### src/rtl/clk_div_prog.sv
// Runtime-programmable integer clock divider with 50% duty for odd and even ratios.
// Ratio changes land on period boundaries; one negedge flop supplies the half-cycle for odd ratios.
module clk_div_prog #(
  parameter int CNT_W   = 8,
  parameter int DEF_DIV = 7
) (
  input  logic             clk,
  input  logic             rst,
  input  logic             en,
  input  logic [CNT_W-1:0] div_val,
  input  logic             div_load,
  output logic             div_busy,
  output logic             div_err,
  output logic [CNT_W-1:0] div_cur,
  output logic             clk_out,
  output logic             tick
);

  localparam logic [CNT_W-1:0] DEF     = CNT_W'(DEF_DIV);
  localparam logic [CNT_W-1:0] ONE     = CNT_W'(1);
  localparam logic [CNT_W-1:0] MIN_DIV = CNT_W'(2);

  logic [CNT_W-1:0] cnt;
  logic [CNT_W-1:0] pending;
  logic [CNT_W-1:0] last;
  logic [CNT_W-1:0] cur_nxt;
  logic [CNT_W-1:0] cnt_nxt;
  logic             div_p;
  logic             div_n;
  logic             at_end;
  logic             apply;
  logic             load_ok;

  function automatic logic [CNT_W-1:0] half(input logic [CNT_W-1:0] n);
    return n >> 1;
  endfunction

  always_comb begin
    last    = div_cur - ONE;
    at_end  = (cnt == last);
    apply   = div_busy && (!en || at_end);
    cur_nxt = apply ? pending : div_cur;
    cnt_nxt = at_end ? '0 : cnt + ONE;
    load_ok = div_load && (div_val >= MIN_DIV);
  end

  // Posedge stage: period counter, high-phase flag, tick and ratio handshake.
  // An apply with en=1 always coincides with at_end, so cnt_nxt is already 0.
  always_ff @(posedge clk) begin
    if (rst) begin
      div_cur  <= DEF;
      cnt      <= DEF - ONE;
      pending  <= '0;
      div_p    <= 1'b0;
      tick     <= 1'b0;
      div_busy <= 1'b0;
      div_err  <= 1'b0;
    end else begin
      div_err <= div_load && (div_val < MIN_DIV);
      div_cur <= cur_nxt;
      if (en) begin
        cnt   <= cnt_nxt;
        div_p <= (cnt_nxt < half(cur_nxt));
        tick  <= (cnt_nxt == '0);
      end else begin
        cnt   <= cur_nxt - ONE;
        div_p <= 1'b0;
        tick  <= 1'b0;
      end
      if (load_ok) begin
        pending  <= div_val;
        div_busy <= 1'b1;
      end else if (apply) begin
        div_busy <= 1'b0;
      end
    end
  end

  // Negedge stage: half-period delayed copy of div_p for odd-ratio stretching.
  always_ff @(negedge clk) begin
    if (rst) div_n <= 1'b0;
    else     div_n <= div_p;
  end

  // Gating by the current parity means a stale div_n after an odd-to-even switch is ignored.
  assign clk_out = div_cur[0] ? (div_p | div_n) : div_p;

endmodule

### config.mk
export PLATFORM = asap7
export DESIGN_NAME = clk_div_prog
export DESIGN_NICKNAME = d
export VERILOG_FILES = /design/src/rtl/clk_div_prog.sv
export SDC_FILE = /design/constraint.sdc
export NUM_CORES = 1
export LEC_CHECK = 0
export BUFFER_PORTS_ARGS = -buffer_cell BUFx4_ASAP7_75t_R
export CORE_ASPECT_RATIO = 0.7
export CORE_UTILIZATION = 40
export CORNER = BC
export DETAILED_ROUTE_END_ITERATION = 8
export HOLD_SLACK_MARGIN = 12.0
export SYNTH_ARGS = -nofsm -noshare
export SYNTH_HDL_FRONTEND = slang
export SYNTH_SLANG_ARGS = --single-unit
### constraint.sdc
# times in ps, capacitances in fF
create_clock -name clk -period 345 [get_ports clk]
set_input_delay 17.25 -clock clk [delete_from_list [all_inputs] [get_ports clk]]
set_output_delay 17.25 -clock clk [all_outputs]
set_load 3 [all_outputs]
Yosys cells after proc, flatten, opt, wreduce, memory -nomap -nowiden --
Cells that the tools add are included. W data, S select, Z words.
Storage, ports and cells: flip-flop bits (word level) 29, bits of input ports 12, output and inout bits 12, word-level logic and storage cells 31
Cells by class: add/sub/neg operators 3, order comparisons 3, eq/ne operators 1, multiplexer cells 6, bitwise logic cells 2, reductions and logical operators 8
Operators by type and width (number):
- $mux W8 | 3
- $sub A8 B1 Y8 const B | 2
- $add A8 B1 Y8 const B | 1
- $eq A8 B8 Y1 | 1
- $ge A8 B2 Y1 const B | 1
- $logic_not A8 Y1 | 1
- $lt A8 B2 Y1 const B | 1
- $lt A8 B7 Y1 | 1
- $logic_and A1 B1 Y1 | 3
- $mux W1 | 3
- $reduce_bool A2 Y1 | 1
- $reduce_or A2 Y1 | 1
- $logic_not A1 Y1 | 1
- $logic_or A1 B1 Y1 | 1
- $not A1 Y1 | 1
- $or A1 B1 Y1 | 1

Longest topological paths before layout --
depth after elaboration 7, depth in mapped cells 12, gate-level depth less buffers 9

==> results.yml <==
timing:
  tns_ps: 0
  hold_viol: 0
  tightest_slew_ps: 97.2
  clock_skew_ps: 3.06
  relSlewSlack_pct: 69.6
  fmax_ghz: 3.16
  setup_ws_ps: 28.9
  post-route-min-period_ps: 316
  final-max-slew-violation-count: 0
  post-route-period-util_pct: 91.6
  finalHoldWorstSlack_ps: 15.2
  rsz0062_at_grt: "false"
  setup_viol: 0
setup_path:
  cp-startpoint: "div_cur[4]$_SDFF_PP0_"
  worst_path_largest_cell_delay_ps: 54
  critPathCaptureType: "flip-flop"
  critPathKind: "flip-flop to flip-flop"
  crit_required_ps: 374
  reg2reg_slack_ps: 29
  critPathTopFamily: "simple AND/OR/NAND/NOR gates"
  cp_cell_sequence: "AND5x2 > AND5x1 > OR4x1 > AND4x2 > OA211x2 > AO21x2 > AND4x2 > XNOR2x1 > OA211x2"
  arrival_ps: 345
  critPathLaunchType: "flip-flop"
  path_buf_inv: 0
  r2r_end: "cnt[7]$_SDFF_PP0_"
  worstReg2RegStart: "div_cur[4]$_SDFF_PP0_"
  path_depth: 9
  cp_max_fo: 15
  cp-endpoint: "cnt[7]$_SDFF_PP0_"
  cp_slowest_cell: "DFFHQNx1"
  ff2ff_path_depth: 9
final_layout:
  final_cell_count_no_fill: 323
  utilization_pct: 48.6
  multi_input_area_um2: 20.0
  register_area_um2: 8.46
  syn2layout_area_growth_pct: 15.8
  drive_gt1_share_pct: 50.9
  fillCellCount: 410
  finalNetCount: 282
  final_area_um2: 35.6
  antennaDiodeCount: 0
clock_network:
  ctsResizeCount: 0
  clk_pin_slew_worst_paths_ps: 23
  clock_sink_count: 29
  cts_tree: "done"
  htree_levels: 2
  cts_buffers: 5
  clkLatencyLatePin_ps: 37
  holdBufCountCts: 14
  cts_root_buf: "BUFx2"
  post-cts-setup-buffer-count: 0
  clock_tree.buffer_depth: 2
yosys:
  synth_cell_type_count: 41
  async_reset_ff_share_pct: 0
  synth_top_area_cell: "DFFHQNx1"
  synth-seq-cells: 29
  avgSynthCellArea_um2: 0.131
  synthDominantCellAreaShare_pct: 26.6
  yosysWarnings: 1
  synthCells: 234
  synth_area_um2: 30.7
  ys_top_cells_by_area: "DFFHQNx1, XNOR2x2, AND2x2, NAND2x1, OA211x2"
  synth_ff_type: "DFFHQNx1"
  syn-num-nets: 246
  ys_seq_area_share_pct: 27.5
power_and_ir_drop:
  finalPower_mw: 0.499
  peakVddDrop_uv: 4020
  power.leakage_nw: 23.3
  p_per_area_mw_per_mm2: 14000
floorplan:
  dieArea_um2: 116
  initial_core_util_pct: 42.0
  rows: 26
  io_pins: 24
  coreArea_um2: 73.2
  die_h_um: 9.33
  die_width_um: 12.5
placement:
  place_ws_ps: 29.1
  place_area_um2: 33.7
  dp_cells: 301
  io_buffer_count: 23
  gp_congestion: 0.539
  dp.final_hpwl_um: 500
outcome:
  status: "completed"
drt:
  drt_iter0_drc: 61
  wl_um: 641
  vias_per_cell: 6.88
  final_antenna_net_count: 0
  post-route-drc-count: 0
  wl_per_cell_um: 1.98
  vias: 2221
  first_pass_iters: 3
grt:
  grt_overflow: 0
  grt_use_total_pct: 7.02
  top_usage_layer: "M2"
  grt_pass1_wl_mm: 1.01
  m4_usage_pct: 1.96
  grt_pass1_vias: 2004
  use_m2_pct: 19.4
  grt_max_degree: 18
  grt_use_m3_pct: 11.3
job:
  drv_cap: 0
hold_path:
  min_path_type: "input port to flip-flop"
flip-flops by register name (all words and copies together) (netlist names):
register  cells
div_err       1
tick          1
cnt           8
pending       8
div_p         1
div_n         1
div_cur       8
div_busy      1
layout by cell type (no fill, tap or decap), drive strengths merged, types with 3 or more instances in the layout:
cell type	instances
OA211	12
OA21	9
XOR2	5
AND4	5
AOI22	6
NOR2	11
OR4	5
INV	22
XNOR2	15
OA31	4
OR2	6
AND3	4
OAI21	7
AND2	22
AOI211	3
AO21	6
AND5	7
DFFHQN	28
AO22	4
BUF	50
OR3	7
NOR3	5
NAND2	18
logic make-up (layout without fill, tap and decap cells):
logic type / count (synthesis) / in the layout / synth area share [%]
AOI/OAI and AO/OA: 59 / 59 / 25.0
xor gates and xnor gates: 20 / 20 / 10.5
adders and majority gates: 1 / 1 / 0.427
buffers and inverters: 35 / 72 / 7.41
DFF: 29 / 29 / 27.5
and+or+nand+nor: 90 / 90 / 29.1
synth_stat cells (2+ instances only):
library cell / instances
NOR3x1: 5
OR2x2: 6
OR4x1: 4
OR3x2: 2
XOR2x2: 5
NAND2x1: 18
XNOR2x1: 2
AOI22x1: 6
AO21x1: 4
NOR2x1: 11
INVx1: 21
BUFx6f: 4
DFFHQNx1: 28
OA211x2: 12
OA21x2: 9
AND5x1: 6
AO21x2: 2
AND3x1: 4
BUFx2: 6
OAI21x1: 7
XNOR2x2: 13
OAI22x1: 2
OA31x2: 4
AOI21x1: 2
AND2x2: 22
BUFx3: 2
AOI211x1: 3
AO22x1: 4
OR3x1: 4
AND4x2: 5
final cells by class:
type | instances | area share (%)
multi-input cells | 170 | 56.2
flip-flops and latches | 29 | 23.8
repair buffers | 42 | 10.7
well taps | 52 | 4.26
inverters | 22 | 2.75
clock buffers | 8 | 2.34
tightest hold or removal path: stages:
cell	delay, ps
BUFx2	10
BUFx4	20
OR2x2	17
where the power goes:
| group | switching (mW) | leakage (nW) | internal (mW) |
|---|---|---|---|
| Combinational | 0.117 | 18.1 | 0.120 |
| Sequential | 0.0179 | 4.55 | 0.146 |
| Clock | 0.0463 | 0.620 | 0.0528 |
routing by layer:
layer	share of wire (%)	wire, um	up-vias
M4	7.6	49	22
M1	-	-	891
M3	41	262	108
M6	0	0	0
M5	2.7	17	0
M7	0	0	-
M2	48	310	1200
worst min path at each step:
stage / startpoint / slack, ps / depth (start not counted) / endpoint
after floorplan: div_load / 17 / 1 / div_err$_SDFF_PP0_
after global placement: div_load / 37 / 2 / div_err$_SDFF_PP0_
after detailed placement: div_load / 37 / 2 / div_err$_SDFF_PP0_
after CTS: rst / 14 / 3 / div_cur[1]$_SDFF_PP1_
after global routing: rst / 14 / 3 / div_cur[1]$_SDFF_PP1_
final: rst / 15 / 3 / div_cur[1]$_SDFF_PP1_
Power figures use the tool's default switching activity.
